**src/rtl/dds_sweep_ctrl.sv**
```systemverilog
// Stepped linear frequency-sweep sequencer feeding K/P of the DDS phase-accumulator core.
// Optional triangle (up/down) sweep is built only when DDS_SWEEP_BIDIR_EN is defined.
module dds_sweep_ctrl #(
  parameter int KW = 32,
  parameter int PW = 11,
  parameter int CW = 16
) (
  input  logic          clk,
  input  logic          rst_n,
  input  logic          start,
  input  logic          stop,
  input  logic [KW-1:0] f_start,
  input  logic [KW-1:0] f_step,
  input  logic [CW-1:0] n_steps,
  input  logic [CW-1:0] dwell,
  input  logic [PW-1:0] p_off,
  input  logic          cont,
  input  logic          bidir,
  output logic [KW-1:0] K,
  output logic [PW-1:0] P,
  output logic          busy,
  output logic          step_tick,
  output logic          done
);

  typedef enum logic [1:0] {IDLE, RUN, FINISH} state_t;

  state_t        state_q;
  logic [KW-1:0] f_start_q;
  logic [KW-1:0] f_step_q;
  logic [CW-1:0] last_q;
  logic [CW-1:0] dwell_q;
  logic          cont_q;
  logic [CW-1:0] dwell_cnt_q;
  logic [CW-1:0] idx_q;
  logic [KW-1:0] k_q;
  logic [PW-1:0] p_q;
  logic          busy_q;
  logic          tick_q;
  logic          done_q;

  logic [KW-1:0] k_d;
  logic [CW-1:0] idx_d;
  logic          ramp_end;

`ifdef DDS_SWEEP_BIDIR_EN
  logic          bidir_q;
  logic          down_q;
  logic          down_d;
`else
  logic          unused_bidir;
  assign unused_bidir = bidir;
`endif

  // Next frequency/index once the current dwell expires; ramp_end marks the end of a pass.
  always_comb begin
    k_d      = k_q + f_step_q;
    idx_d    = idx_q + CW'(1);
    ramp_end = 1'b0;
`ifdef DDS_SWEEP_BIDIR_EN
    down_d   = down_q;
    if (down_q) begin
      k_d   = k_q - f_step_q;
      idx_d = idx_q - CW'(1);
      if (idx_q == '0) begin
        ramp_end = 1'b1;
        down_d   = 1'b0;
        k_d      = k_q + f_step_q;
        idx_d    = CW'(1);
      end
    end else if (idx_q == last_q) begin
      if (bidir_q && (last_q != '0)) begin
        down_d = 1'b1;
        k_d    = k_q - f_step_q;
        idx_d  = idx_q - CW'(1);
      end else begin
        ramp_end = 1'b1;
        k_d      = f_start_q;
        idx_d    = '0;
      end
    end
`else
    if (idx_q == last_q) begin
      ramp_end = 1'b1;
      k_d      = f_start_q;
      idx_d    = '0;
    end
`endif
  end

  always_ff @(posedge clk or negedge rst_n) begin
    if (!rst_n) begin
      state_q     <= IDLE;
      f_start_q   <= '0;
      f_step_q    <= '0;
      last_q      <= '0;
      dwell_q     <= '0;
      cont_q      <= 1'b0;
      dwell_cnt_q <= '0;
      idx_q       <= '0;
      k_q         <= '0;
      p_q         <= '0;
      busy_q      <= 1'b0;
      tick_q      <= 1'b0;
      done_q      <= 1'b0;
`ifdef DDS_SWEEP_BIDIR_EN
      bidir_q     <= 1'b0;
      down_q      <= 1'b0;
`endif
    end else begin
      case (state_q)
        IDLE: begin
          tick_q <= 1'b0;
          done_q <= 1'b0;
          if (start && !stop) begin
            f_start_q   <= f_start;
            f_step_q    <= f_step;
            last_q      <= (n_steps == '0) ? '0 : n_steps - CW'(1);
            dwell_q     <= dwell;
            cont_q      <= cont;
            dwell_cnt_q <= '0;
            idx_q       <= '0;
            k_q         <= f_start;
            p_q         <= p_off;
            busy_q      <= 1'b1;
            tick_q      <= 1'b1;
            state_q     <= RUN;
`ifdef DDS_SWEEP_BIDIR_EN
            bidir_q     <= bidir;
            down_q      <= 1'b0;
`endif
          end
        end
        RUN: begin
          if (stop) begin
            state_q <= IDLE;
            busy_q  <= 1'b0;
            tick_q  <= 1'b0;
          end else if (dwell_cnt_q != dwell_q) begin
            dwell_cnt_q <= dwell_cnt_q + CW'(1);
            tick_q      <= 1'b0;
          end else begin
            dwell_cnt_q <= '0;
            if (ramp_end && !cont_q) begin
              state_q <= FINISH;
              done_q  <= 1'b1;
              tick_q  <= 1'b0;
            end else begin
              k_q    <= k_d;
              idx_q  <= idx_d;
              tick_q <= 1'b1;
`ifdef DDS_SWEEP_BIDIR_EN
              down_q <= down_d;
`endif
            end
          end
        end
        FINISH: begin
          state_q <= IDLE;
          busy_q  <= 1'b0;
          done_q  <= 1'b0;
          tick_q  <= 1'b0;
        end
        default: begin
          state_q <= IDLE;
          busy_q  <= 1'b0;
          done_q  <= 1'b0;
          tick_q  <= 1'b0;
        end
      endcase
    end
  end

  assign K         = k_q;
  assign P         = p_q;
  assign busy      = busy_q;
  assign step_tick = tick_q;
  assign done      = done_q;

endmodule
```
**config.mk**
```make
export PLATFORM = asap7
export DESIGN_NAME = dds_sweep_ctrl
export DESIGN_NICKNAME = d
export VERILOG_FILES = /design/src/rtl/dds_sweep_ctrl.sv
export SDC_FILE = /design/constraint.sdc
export NUM_CORES = 1
export LEC_CHECK = 0
export CAP_MARGIN = 20
export CORE_MARGIN = 1.2
export CORE_UTILIZATION = 25
export CORNER = TC
export DETAILED_ROUTE_END_ITERATION = 12
export DONT_BUFFER_PORTS = 1
export GPL_TIMING_DRIVEN = 1
export SYNTH_ARGS = -nofsm -noshare
export SYNTH_HDL_FRONTEND = slang
export SYNTH_SLANG_ARGS = --single-unit
export TNS_END_PERCENT = 20
```
**constraint.sdc**
```tcl
# times in ps, capacitances in fF
create_clock -name clk -period 670 [get_ports clk]
set_input_delay 33.5 -clock clk [delete_from_list [all_inputs] [get_ports clk]]
set_output_delay 33.5 -clock clk [all_outputs]
set_load 1 [all_outputs]
```
# Word-level counts from Yosys, hierarchy flattened
# Index checks and enable logic that the tools add are counted.
# word_totals
reg_bits	177
in_bits	113
out_inout_bits	46
word_cells	75
# op_classes
reduce_logical	13
n_addsub	4
n_mux	34
n_eq_ne	11
# op_table
operator	n
$mux 32	5
$mux 16	8
$pmux 16 s2	2
$pmux 32 s2	1
$add 16x1->16 const B	2
$add 32x32->32	1
$eq 16x16->1	1
$logic_not 16->1	1
$ne 16x16->1	1
$sub 16x1->16 const B	1
$ne 2x2->1 const B	6
$mux 1	11
$reduce_and 3->1	3
$mux 2	4
$ne 3x3->1 const B	2
$reduce_and 5->1	1
$pmux 1 s2	2
$pmux 2 s2	1
$reduce_and 2->1	2
$eq 2x1->1 const B	1
$logic_and 1x1->1	2
$logic_not 1->1	2
$logic_not 2->1	1
$reduce_bool 2->1	1

# Depth between registers and ports, before layout
# Gate-level depths: netlist (run 1).
# depth
word_depth	7
depth_mapped	11
ltp_nobuf	10

# Worst setup path after synthesis (run 1)
# No wires, ideal clock.
# synth_path
path_kind	reg-to-reg
from	register k_q[0], in the netlist K[0]
to	register k_q[18], in the netlist K[18]
n_path_buf	0
arrival_ps	395.5
synth_period_minus_slack_ps	404.2
path_stages_with_launch	11
required_time_ps	661.3
setup_time_ps	8.7
path_slack_ps	265.8
path_cell_list	DFFASRHQNx1 NOR2x1 FAx1 MAJx2 OA221x2 OR5x1 AO31x2 OA211x2 XNOR2x1 OA211x2 AO221x1
# synth_via
elab_chain_len	6
# synth_lines
item	line	source
start, declared	36	logic [KW-1:0] k_q;
start signal, assigned	123	k_q <= f_start;
start signal, assigned	149	k_q <= k_d;
$add 32x32->32	57	k_d = k_q + f_step_q;
$mux 32	83	if (idx_q == last_q) begin
$mux 32	144	if (ramp_end && !cont_q) begin
$mux 32	139	end else if (dwell_cnt_q != dwell_q) begin
$mux 32	135	if (stop) begin
$pmux 32 s2	111	case (state_q)
# No other way between the ends. The select of a mux whose other input is x is not followed.
# A chain may end at the register's enable or synchronous reset.

# Worst setup path after layout (run 1)
# layout_path
from	register idx_q[2]
to	register k_q[15], in the netlist K[15]
# layout_via
elab_chain_len	6
word_cells_on_any_way	10
cone_classes	2 x eq/ne; 6 x mux; 2 x reduce/logical
# layout_lines
item	line	source
start, declared	35	logic [CW-1:0] idx_q;
start signal, assigned	150	idx_q <= idx_d;
$eq 16x16->1 *	83	
$mux 32	83	
$mux 32	144	
$mux 32	139	
$mux 32	135	
$pmux 32 s2	111	
# Mark *: on every way between the ends. The rest lies on a longest branch, timed or not. The select of a mux whose other input is x is not followed.

==> results of run 1 <==
-- how the worst max path moves through the flow --
stage / from / to / slack, ps / depth (start not counted)
CTS: idx_q[2] / K[15] / 125 / 9
global route: idx_q[2] / K[15] / 105 / 9
global placement: idx_q[2] / K[1] / 137 / 8
detailed placement: idx_q[2] / K[1] / 131 / 8
finish: idx_q[2] / K[15] / 130 / 9
floorplan: K[0] / K[18] / 266 / 10
-- per-layer routing --
metal,global-route usage,share of wire,vias to the layer above
M1,-,-,4827
M2,0.160,0.41,7415
M3,0.131,0.48,679
M4,0.0222,0.078,111
M5,0.0186,0.033,0
M6,0,0,0
M7,0,0,-
-- metrics by stage --
| stage | std cells | instance area (sq um) | hold WS (ps) |
|---|---|---|---|
| after global placement | 1516 | 178 | 30.0 |
| after detailed placement | 1516 | 178 | 28.9 |
| final | 1911 | 213 | 3.47 |
| after floorplan | 1340 | 175 | 12.3 |
| after global routing | 1911 | 213 | -0.00347 |
| after CTS | 1859 | 208 | -21.5 |
-- cell usage after synthesis (3+ instances only) --
master       number  area, sq um
OA31x2            5         1.09
XNOR2x2          46         7.38
AO21x1          135         11.8
NAND2x1          69         6.04
DFFASRHQNx1     177         67.1
AND3x1           30         2.62
AO211x2           5         1.17
OA211x2          30         3.50
BUFx2            67         4.88
OA21x2           44         4.49
AOI211x1          6         1.05
NAND3x1           6        0.962
OAI22x1          20         2.92
OAI21x1          35         4.08
XOR2x2           54         8.66
AOI22x1           3        0.437
OA22x2           10         1.46
OR4x1            24         2.45
INVx1            86         3.76
OR3x1            37         3.24
OR5x1             6        0.700
AO32x1            5        0.583
MAJx2            22         2.89
AND2x2           52         4.55
AOI221x1          4        0.816
AND4x1           12         1.22
NOR2x1           91         7.96
OA221x2           3        0.700
AOI21x1          19         2.22
OR2x2            35         3.06
AO221x1           9         1.31
-- final cells by class --
class                   count  area, sq um  share of cell area
multi-input cells         830         91.7               0.431
flip-flops and latches    177         67.1               0.315
repair buffers            371         28.2               0.133
tie cells                 177         7.74              0.0364
well taps                 238         6.94              0.0326
clock buffers              18         5.48              0.0258
inverters                  86         3.76              0.0177
clock inverters            14         1.92             0.00904
-- what timing repair did --
item | CTS | global route
endpoints found under the hold margin | 324 | 73
setup buffers | 0 | 0
hold buffers | 311 | 50
-- logic make-up after synthesis --
family                     after synthesis  synth area share
and+or+nand+nor                        366             0.200
other                                    1          0.000261
AOI/OAI and AO/OA                      340             0.231
DFF                                    177             0.400
adders and majority gates               23            0.0184
xor gates and xnor gates               101            0.0966
buffers and inverters                  156            0.0534
-- worst max-delay path: stages, from the launching register on --
cell and delay [ps]:
DFFASRHQNx1 77, XNOR2x2 38, AND4x1 30, AND5x1 74, AND4x1 42, OR3x1 72, INVx1 86, BUFx3 51
OA22x2 32, OA21x2 17
-- power breakdown --
group / internal [W] / switching [W] / total, W
Combinational: 0.000349 / 0.000291 / 0.000640
Clock: 0.000187 / 0.000153 / 0.000340
Sequential: 0.000330 / 0.0000877 / 0.000418
-- flip-flops by register name, summed over array words and instances, names as in the netlist --
register,flops
cont_q,1
K,32
f_start_q,32
last_q,16
state_q,2
dwell_q,16
P,11
idx_q,16
f_step_q,32
dwell_cnt_q,16
done,1
busy,1
step_tick,1
==> load_flow_metrics.sql, run 1 <==
INSERT INTO impl_metrics (metric_group, metric, value, unit) VALUES
('hold_path', 'hold_end', 'f_step_q[20]', ''),
('floorplanning', 'placement_rows', '95', ''),
('worst_setup_path', 'arrival_time_at_the_worst_endpoint', '614', 'ps'),
('logic_synthesis', 'ys_seq_area_frac', '0.400', ''),
('detailed_routing', 'remaining_drc_errors', '0', ''),
('place', 'place_ws', '131', 'ps'),
('logic_synthesis', 'synthesis_stage_register_bit_count', '177', ''),
('power', 'pwr_density_cell', '6570', 'nW/um^2'),
('worst_setup_path', 'start_kind', 'flop', ''),
('hold_path', 'hold_path_class', 'primary input to flop', ''),
('finish', 'nFillCells', '3069', ''),
('worst_setup_path', 'crit_fanout', '17', ''),
('detailed_routing', 'first_pass_iteration_count_of_the_detailed_router', '4', ''),
('clock_network', 'numClockSinks', '177', ''),
('detailed_routing', 'm3RoutedLength', '2150', 'um'),
('clock_network', 'tritoncts', 'built', ''),
('sta', 'final.setup_skew', '12.8', 'ps'),
('logic_synthesis', 'yosys_most_used_dff', 'DFFASRHQNx1', ''),
('clock_network', 'htree_levels', '4', ''),
('worst_setup_path', 'rr_startpoint', 'idx_q[2]', ''),
('finish', 'most_common_library_cell_in_the_layout_ignoring_fill_and_taps', 'BUFx2', ''),
('worst_setup_path', 'timing.reg2reg.setup_slack', '130', 'ps'),
('detailed_routing', 'routed_wirelength', '4500', 'um'),
('worst_setup_path', 'cp_data_required_time', '744', 'ps'),
('place', 'place_hpwl', '3140', 'um'),
('floorplanning', 'chipHeight', '28.3', 'um'),
('global_route', 'grt_max_degree', '176', ''),
('detailed_routing', 'routed-wl-m4', '353', 'um'),
('place', 'place.port_buffers', '0', ''),
('detailed_routing', 'drt_first_iter_violations', '289', ''),
('worst_setup_path', 'criticalPathCategory', 'flop to flop', ''),
('worst_setup_path', 'r2r-end', 'K[15]', ''),
('global_route', 'grt_first_pass_wirelength', '6700', 'um'),
('logic_synthesis', 'netlist-cell-type-count', '43', ''),
('detailed_routing', 'vias', '13032', ''),
('sta', 'grt_setup_unrepaired', 'no', ''),
('finish', 'final_util', '0.321', ''),
('logic_synthesis', 'yosys_warnings', '1', ''),
('detailed_routing', 'ant_nets', '0', ''),
('logic_synthesis', 'postSynthCellCount', '1164', ''),
('worst_setup_path', 'r2r_cells', '9', ''),
('sta', 'setup_viol', '0', ''),
('sta', 'slew_headroom', '0.153', ''),
('sta', 'post-route-period-util', '0.806', ''),
('place', 'gp_routability_congestion', '0.557', ''),
('hold_path', 'hold_start', 'f_step[20]', ''),
('clock_network', 'clkLatencyLatePin', '89', 'ps'),
('sta', 'final.setup.worst_slack', '130', 'ps'),
('sta', 'tightest_slew', '271', 'ps'),
('finish', 'final_cell_mix', 'BUFx2, DFFASRHQNx1, TIEHIx1', ''),
('sta', 'hold_viol_final', '0', ''),
('run_status', 'run_status', 'completed', ''),
('clock_network', 'clk_pin_slew', '17', 'ps'),
('finish', 'n_antenna_cell', '0', ''),
('clock_network', 'cts-root-buf', 'BUFx8', ''),
('logic_synthesis', 'netlist_area', '168', 'sq um'),
('finish', 'post_route_cells_drive_above_1_share', '0.427', ''),
('floorplanning', 'core_region_area', '662', 'sq um'),
('floorplanning', 'die_outline_area', '801', 'sq um'),
('sta', 'setup_tns', '0', 'ps'),
('power', 'leakagePower', '145', 'nW'),
('clock_network', 'clockBufferDepth', '2', ''),
('sta', 'timing.final.max_slew_violations', '0', ''),
('global_route', 'grt_usage', '0.0677', ''),
('floorplanning', 'floorplan.die.width', '28.3', 'um'),
('power', 'max-vdd-ir-drop', '2.11', 'mV'),
('finish', 'fin_nets', '1774', ''),
('sta', 'max_freq', '1850', 'MHz'),
('power', 'power', '0.00140', 'W'),
('floorplanning', 'start_util', '0.253', ''),
('detailed_routing', 'vias_per_cell', '6.82', ''),
('logic_synthesis', 'synth_async_sr_flop_share', '1.00', ''),
('logic_synthesis', 'synthesis.area_per_instance', '0.144', 'sq um'),
('clock_network', 'cts_made_buffers', '17', ''),
('worst_setup_path', 'end_kind', 'flop', ''),
('sta', 'period_minus_slack', '540', 'ps'),
('finish', 'areaGrowthSynthToFinish', '26.9', '%'),
('hold_path', 'cells_on_worst_hold_path', '4', ''),
('detailed_routing', 'wl_m2', '1850', 'um'),
('global_route', 'globalRouteOverflowTotal', '0', ''),
('global_route', 'grt_pass1_vias', '11864', ''),
('detailed_routing', 'wire_per_inst', '2.36', 'um'),
('floorplanning', 'pin_count', '159', ''),
('flow_run', 'timing.max_cap.violations', '0', '');
(Power assumes the default switching activity.)
==> inputs of run 2 (changes only) <==
- ABC_AREA: unset -> 1
- clock period: 670 -> 532 ps (I/O delays scaled with it)
==> load_flow_metrics.sql, run 2 <==
INSERT INTO impl_metrics (metric_group, metric, value, unit) VALUES
('logic_synthesis', 'synth.area.top_cells', 'DFFASRHQNx1, NOR2x1, OAI21x1', ''),
('place', 'place.port_buffers', '0', ''),
('worst_setup_path', 'arrival_time_at_the_worst_endpoint', '506', 'ps'),
('logic_synthesis', 'netlist_area', '178', 'sq um'),
('place', 'place_hpwl', '3070', 'um'),
('hold_path', 'hold_path_class', 'primary input to flop', ''),
('finish', 'multi_input_area', '101', 'sq um'),
('sta', 'period_minus_slack', '450', 'ps'),
('finish', 'final_cell_mix', 'BUFx2, NOR2x1, DFFASRHQNx1, TIEHIx1, AO21x1', ''),
('logic_synthesis', 'synth.top_cell.area_share', '0.377', ''),
('detailed_routing', 'drt_first_iter_violations', '170', ''),
('logic_synthesis', 'synthesis_stage_register_bit_count', '177', ''),
('floorplanning', 'placement_rows', '98', ''),
('detailed_routing', 'ant_nets', '0', ''),
('sta', 'post-route-period-util', '0.846', ''),
('power', 'pwr_density_cell', '12500', 'nW/um^2'),
('floorplanning', 'die_outline_area', '847', 'sq um'),
('finish', 'fin_nets', '2088', ''),
('sta', 'slew_headroom', '0.153', ''),
('sta', 'final.setup_skew', '24.6', 'ps'),
('place', 'gp_routability_congestion', '0.548', ''),
('logic_synthesis', 'yosys_most_used_dff', 'DFFASRHQNx1', ''),
('power', 'max-vdd-ir-drop', '4.08', 'mV'),
('clock_network', 'htree_levels', '4', ''),
('logic_synthesis', 'synth_async_sr_flop_share', '1.00', ''),
('finish', 'most_common_library_cell_in_the_layout_ignoring_fill_and_taps', 'BUFx2', ''),
('clock_network', 'cts_made_buffers', '17', ''),
('detailed_routing', 'routed_wirelength', '4320', 'um'),
('floorplanning', 'core_region_area', '704', 'sq um'),
('floorplanning', 'pin_count', '159', ''),
('detailed_routing', 'vias', '13597', ''),
('worst_setup_path', 'start_kind', 'flop', ''),
('finish', 'instances_no_fill', '2233', ''),
('logic_synthesis', 'synthesis.area_per_instance', '0.134', 'sq um'),
('finish', 'areaGrowthSynthToFinish', '31.2', '%'),
('sta', 'setup_tns', '0', 'ps'),
('sta', 'timing.final.max_slew_violations', '0', ''),
('global_route', 'grt_max_degree', '147', ''),
('sta', 'tightest_slew', '271', 'ps'),
('floorplanning', 'floorplan.die.width', '29.1', 'um'),
('sta', 'setup_viol', '0', ''),
('worst_setup_path', 'crit_fanout', '31', ''),
('global_route', 'grt_pass1_vias', '12775', ''),
('logic_synthesis', 'synth.cells.most_frequent', 'NOR2x1, DFFASRHQNx1, AO21x1', ''),
('logic_synthesis', 'netlist.top_cell.by_area', 'DFFASRHQNx1', ''),
('sta', 'hold_viol_final', '0', ''),
('clock_network', 'clockBufferDepth', '2', ''),
('clock_network', 'clk_pin_slew', '17', 'ps'),
('finish', 'post_route_cells_drive_above_1_share', '0.348', ''),
('logic_synthesis', 'ys_seq_area_frac', '0.377', ''),
('clock_network', 'numClockSinks', '177', ''),
('logic_synthesis', 'synthMostInstantiatedCell', 'NOR2x1', ''),
('logic_synthesis', 'yosys_warnings', '1', ''),
('finish', 'final-seq-area', '67.1', 'sq um'),
('clock_network', 'cts-root-buf', 'BUFx8', ''),
('worst_setup_path', 'criticalPathCategory', 'flop to flop', ''),
('finish', 'n_antenna_cell', '0', ''),
('clock_network', 'clkLatencyLatePin', '98', 'ps'),
('floorplanning', 'chipHeight', '29.1', 'um'),
('finish', 'nFillCells', '3344', ''),
('global_route', 'grt_usage', '0.0617', ''),
('detailed_routing', 'first_pass_iteration_count_of_the_detailed_router', '4', ''),
('floorplanning', 'start_util', '0.253', ''),
('detailed_routing', 'wire_per_inst', '1.93', 'um'),
('detailed_routing', 'remaining_drc_errors', '0', ''),
('worst_setup_path', 'end_kind', 'flop', ''),
('worst_setup_path', 'cp_data_required_time', '589', 'ps'),
('sta', 'grt_setup_unrepaired', 'no', ''),
('global_route', 'grt_first_pass_wirelength', '6690', 'um'),
('sta', 'final.hold.worst_slack', '1.94', 'ps'),
('flow_run', 'timing.max_cap.violations', '0', ''),
('detailed_routing', 'vias_per_cell', '6.09', ''),
('sta', 'max_freq', '2220', 'MHz'),
('power', 'leakagePower', '159', 'nW'),
('logic_synthesis', 'netlist-cell-type-count', '33', ''),
('global_route', 'globalRouteOverflowTotal', '0', ''),
('clock_network', 'tritoncts', 'built', ''),
('run_status', 'run_status', 'completed', ''),
('logic_synthesis', 'postSynthCellCount', '1329', ''),
('place', 'dp_cells', '1713', '');
run 2: changes by cell type in the layout (fill, tap and decap cells not counted), moves of 23 or more:
cell	delta
OAI21x1	+92
OR3x1	-34
OR4x1	-23
INVx1	+40
OA211x2	-30
BUFx2	+126
NAND2x1	+62
AOI21x1	+103
OA21x2	-28
NOR2x1	+149
run 2: final cells by class:
cell class,instances,area share
multi-input cells,972,0.434
flip-flops and latches,177,0.287
repair buffers,498,0.159
tie cells,177,0.0331
well taps,246,0.0307
clock buffers,20,0.0251
inverters,131,0.0250
clock inverters,12,0.00605
run 2: cell families (layout without fill, tap and decap cells):
family                     Yosys count  after routing  synth area share
DFF                                177            177             0.377
other                                1            177          0.000245
and+or+nand+nor                    469            469             0.239
buffers and inverters              179            661            0.0540
xor gates and xnor gates            87             87            0.0784
AOI/OAI and AO/OA                  415            415             0.250
adders and majority gates            1              1           0.00115
run 2: worst max-delay path, stage by stage (launching register included):
cell and delay [ps]:
DFFASRHQNx1 78, XNOR2x2 44, NAND2x1 16, NOR3x1 12, AND2x2 27, NAND2x2 15, BUFx3 61, NAND2x1 66
INVx2 32, NAND2x1 26, OR3x1 35, NAND2x1 11
run 2: routing by layer:
layer	GRT usage	up-vias	routed length, um
M1	-	5406	-
M2	0.136	7544	1740
M3	0.126	543	2170
M4	0.0214	104	285
M5	0.0171	0	119
M6	0	0	0
M7	0	-	0
run 2: through the flow:
step           area (sq um)  worst slack (ps)  power (W)  utilization
2_1_floorplan           186               201    0.00214            -
3_3_place_gp            190              77.0    0.00231        0.270
3_5_place_dp            190              73.0    0.00232        0.270
4_1_cts                 223              71.6    0.00292        0.317
5_1_grt                 234              57.9    0.00306        0.332
6_report                234              82.1    0.00293        0.332
run 2: path summary, 6_finish.rpt:
path	startpoint	end	slack, ps	depth (start not counted)
worst max-delay path	idx_q[2]	idx_q[1]	82	11
worst min-delay path	f_step[25]	f_step_q[25]	2	5
worst max register to register	idx_q[2]	idx_q[1]	82	11
worst min register to register	f_start_q[28]	K[28]	58	3
max in group asynchronous	rst_n	idx_q[9]	380	6
min in group asynchronous	rst_n	f_start_q[19]	5	5
run 2: power breakdown:
| part | switching [W] | total [W] | internal [W] |
|---|---|---|---|
| Combinational | 0.000949 | 0.00174 | 0.000788 |
| Clock | 0.000187 | 0.000435 | 0.000248 |
| Sequential | 0.000190 | 0.000759 | 0.000568 |
run 2: repair_timing:
action / 4_1_cts / 5_1_grt
setup buffers: 0 / 0
hold buffers: 351 / 136
endpoints found under the hold margin: 320 / 115
==> inputs of run 3 (changes only) <==
- clock period: 532 -> 420 ps (I/O delays scaled with it)
==> load_flow_metrics.sql, run 3 (synthesized netlist as in run 2, its figures left out) <==
INSERT INTO impl_metrics (metric_group, metric, value, unit) VALUES
('worst_setup_path', 'cp_num_buf_inv', '4', ''),
('detailed_routing', 'remaining_drc_errors', '0', ''),
('worst_setup_path', 'end_kind', 'flop', ''),
('detailed_routing', 'routed_wirelength', '4420', 'um'),
('worst_setup_path', 'r2r_cells', '13', ''),
('worst_setup_path', 'crit_fanout', '33', ''),
('sta', 'hold_viol_final', '0', ''),
('place', 'gp_routability_congestion', '0.550', ''),
('worst_setup_path', 'critical_path.cell_chain', 'XOR2x2 -> AO21x1 -> NOR2x1 -> AND2x2 -> NAND2x2 -> INVx3 -> NAND2x1 -> OAI21x1 -> BUFx6f -> AOI21x1 -> BUFx2 -> AOI21x1 -> BUFx2', ''),
('detailed_routing', 'vias_per_cell', '6.13', ''),
('worst_setup_path', 'arrival_time_at_the_worst_endpoint', '462', 'ps'),
('clock_network', 'cts_made_buffers', '17', ''),
('finish', 'nFillCells', '3374', ''),
('sta', 'setup_tns', '0', 'ps'),
('clock_network', 'htree_levels', '4', ''),
('power', 'leakagePower', '163', 'nW'),
('place', 'place_hpwl', '3130', 'um'),
('worst_setup_path', 'criticalPathCategory', 'flop to flop', ''),
('floorplanning', 'floorplan.die.width', '29.1', 'um'),
('finish', 'most_common_library_cell_in_the_layout_ignoring_fill_and_taps', 'BUFx2', ''),
('worst_setup_path', 'worst_path_largest_cell_delay', '78', 'ps'),
('worst_setup_path', 'timing.critical_path.slowest_stage_cell', 'DFFASRHQNx1', ''),
('floorplanning', 'die_outline_area', '847', 'sq um'),
('global_route', 'grt_usage', '0.0626', ''),
('finish', 'areaGrowthSynthToFinish', '32.4', '%'),
('finish', 'final_cell_mix', 'BUFx2, NOR2x1, DFFASRHQNx1, TIEHIx1, AO21x1', ''),
('sta', 'tightest_slew', '222', 'ps'),
('floorplanning', 'chipHeight', '29.1', 'um'),
('finish', 'post_route_cells_drive_above_1_share', '0.354', ''),
('global_route', 'globalRouteOverflowTotal', '0', ''),
('clock_network', 'numClockSinks', '177', ''),
('sta', 'post-route-period-util', '0.950', ''),
('hold_path', 'hold_path_class', 'primary input to flop', ''),
('power', 'max-vdd-ir-drop', '5.53', 'mV'),
('sta', 'grt_setup_unrepaired', 'no', ''),
('clock_network', 'clockBufferDepth', '2', ''),
('worst_setup_path', 'cp_data_required_time', '483', 'ps'),
('global_route', 'grt_pass1_vias', '12746', ''),
('global_route', 'gr-usage-m4', '0.0215', ''),
('hold_path', 'cells_on_worst_hold_path', '5', ''),
('worst_setup_path', 'start_kind', 'flop', ''),
('global_route', 'busiest_layer', 'M2', ''),
('clock_network', 'cts-root-buf', 'BUFx8', ''),
('global_route', 'global_routing_usage_on_m3', '0.128', ''),
('sta', 'final.setup_skew', '14.9', 'ps'),
('sta', 'timing.final.max_slew_violations', '0', ''),
('detailed_routing', 'ant_nets', '0', ''),
('sta', 'max_freq', '2510', 'MHz'),
('floorplanning', 'start_util', '0.253', ''),
('clock_network', 'tritoncts', 'built', ''),
('detailed_routing', 'vias', '13802', ''),
('floorplanning', 'placement_rows', '98', ''),
('sta', 'final.hold.worst_slack', '4.57', 'ps'),
('sta', 'period_minus_slack', '399', 'ps'),
('detailed_routing', 'first_pass_iteration_count_of_the_detailed_router', '4', ''),
('worst_setup_path', 'worst-path-stages', '13', ''),
('sta', 'setup_viol', '0', ''),
('floorplanning', 'pin_count', '159', ''),
('clock_network', 'clkLatencyLatePin', '89', 'ps'),
('finish', 'fin_nets', '2108', ''),
('run_status', 'run_status', 'completed', ''),
('finish', 'n_antenna_cell', '0', ''),
('flow_run', 'timing.max_cap.violations', '0', ''),
('worst_setup_path', 'cpLargestDelayFamily', 'buffers and inverters', ''),
('clock_network', 'clk_pin_slew', '16', 'ps'),
('detailed_routing', 'drt_first_iter_violations', '161', ''),
('floorplanning', 'core_region_area', '704', 'sq um'),
('sta', 'slew_headroom', '0.305', ''),
('global_route', 'grt_max_degree', '134', ''),
('global_route', 'grt_m2_use', '0.138', ''),
('global_route', 'grt_first_pass_wirelength', '6760', 'um'),
('detailed_routing', 'wire_per_inst', '1.96', 'um'),
('power', 'pwr_density_cell', '15800', 'nW/um^2'),
('place', 'place.port_buffers', '0', '');
[run 3: cell types whose count changed in the layout (fill, tap and decap cells not counted), sizes merged]
cell  delta
BUF     +19
[run 3: metrics by stage]
step	total power (W)	cells	utilization	area [sq um]	worst slack (ps)
finish	0.00373	2252	0.335	236	21.0
global route	0.00390	2252	0.335	236	4.94
CTS	0.00372	2104	0.318	224	12.9
detailed placement	0.00294	1720	0.272	191	38.7
global placement	0.00293	1720	0.272	191	43.8
floorplan	0.00271	1505	-	186	89.1
[run 3: report_power, final]
group	switching (W)	total, W	internal, W	leakage (nW)
clock	0.000236	0.000543	0.000307	10.6
combinational	0.00121	0.00222	0.00101	123
sequential	0.000242	0.000962	0.000720	29.6
[run 3: final cells by class]
type	count	area (sq um)	share of cell area
inverters	131	5.83	0.0247
clock buffers	19	5.72	0.0242
well taps	246	7.17	0.0304
flip-flops and latches	177	67.1	0.285
multi-input cells	972	101	0.430
tie cells	177	7.74	0.0328
repair buffers	518	39.4	0.167
clock inverters	12	1.44	0.00612
[run 3: timing repair]
action | CTS | global route
setup buffers | 0 | 3
setup endpoints to repair | 0 | 1
endpoints found under the hold margin | 321 | 80
hold buffers | 353 | 143
[run 3: metal layers]
| metal | part of all wire | wire, um |
|---|---|---|
| M7 | 0 | 0 |
| M6 | 0 | 0 |
| M5 | 0.026 | 116 |
| M4 | 0.064 | 283 |
| M3 | 0.51 | 2260 |
| M2 | 0.40 | 1760 |
[run 3: worst paths after layout]
kind                                 from             end  slack, ps
max                              idx_q[5]           K[16]         21
min                             dwell[10]     dwell_q[10]          5
max reg2reg                      idx_q[5]           K[16]         21
min reg2reg                dwell_cnt_q[9]  dwell_cnt_q[9]         65
max in group asynchronous           rst_n   f_start_q[25]        227
min in group asynchronous           rst_n   f_start_q[20]         17
[run 3: tightest hold or removal path, delay by kind of cell]
| family | cells | cell delay (ps) |
|---|---|---|
| compound gates | 1 | 20 |
| buf+inv | 4 | 67 |
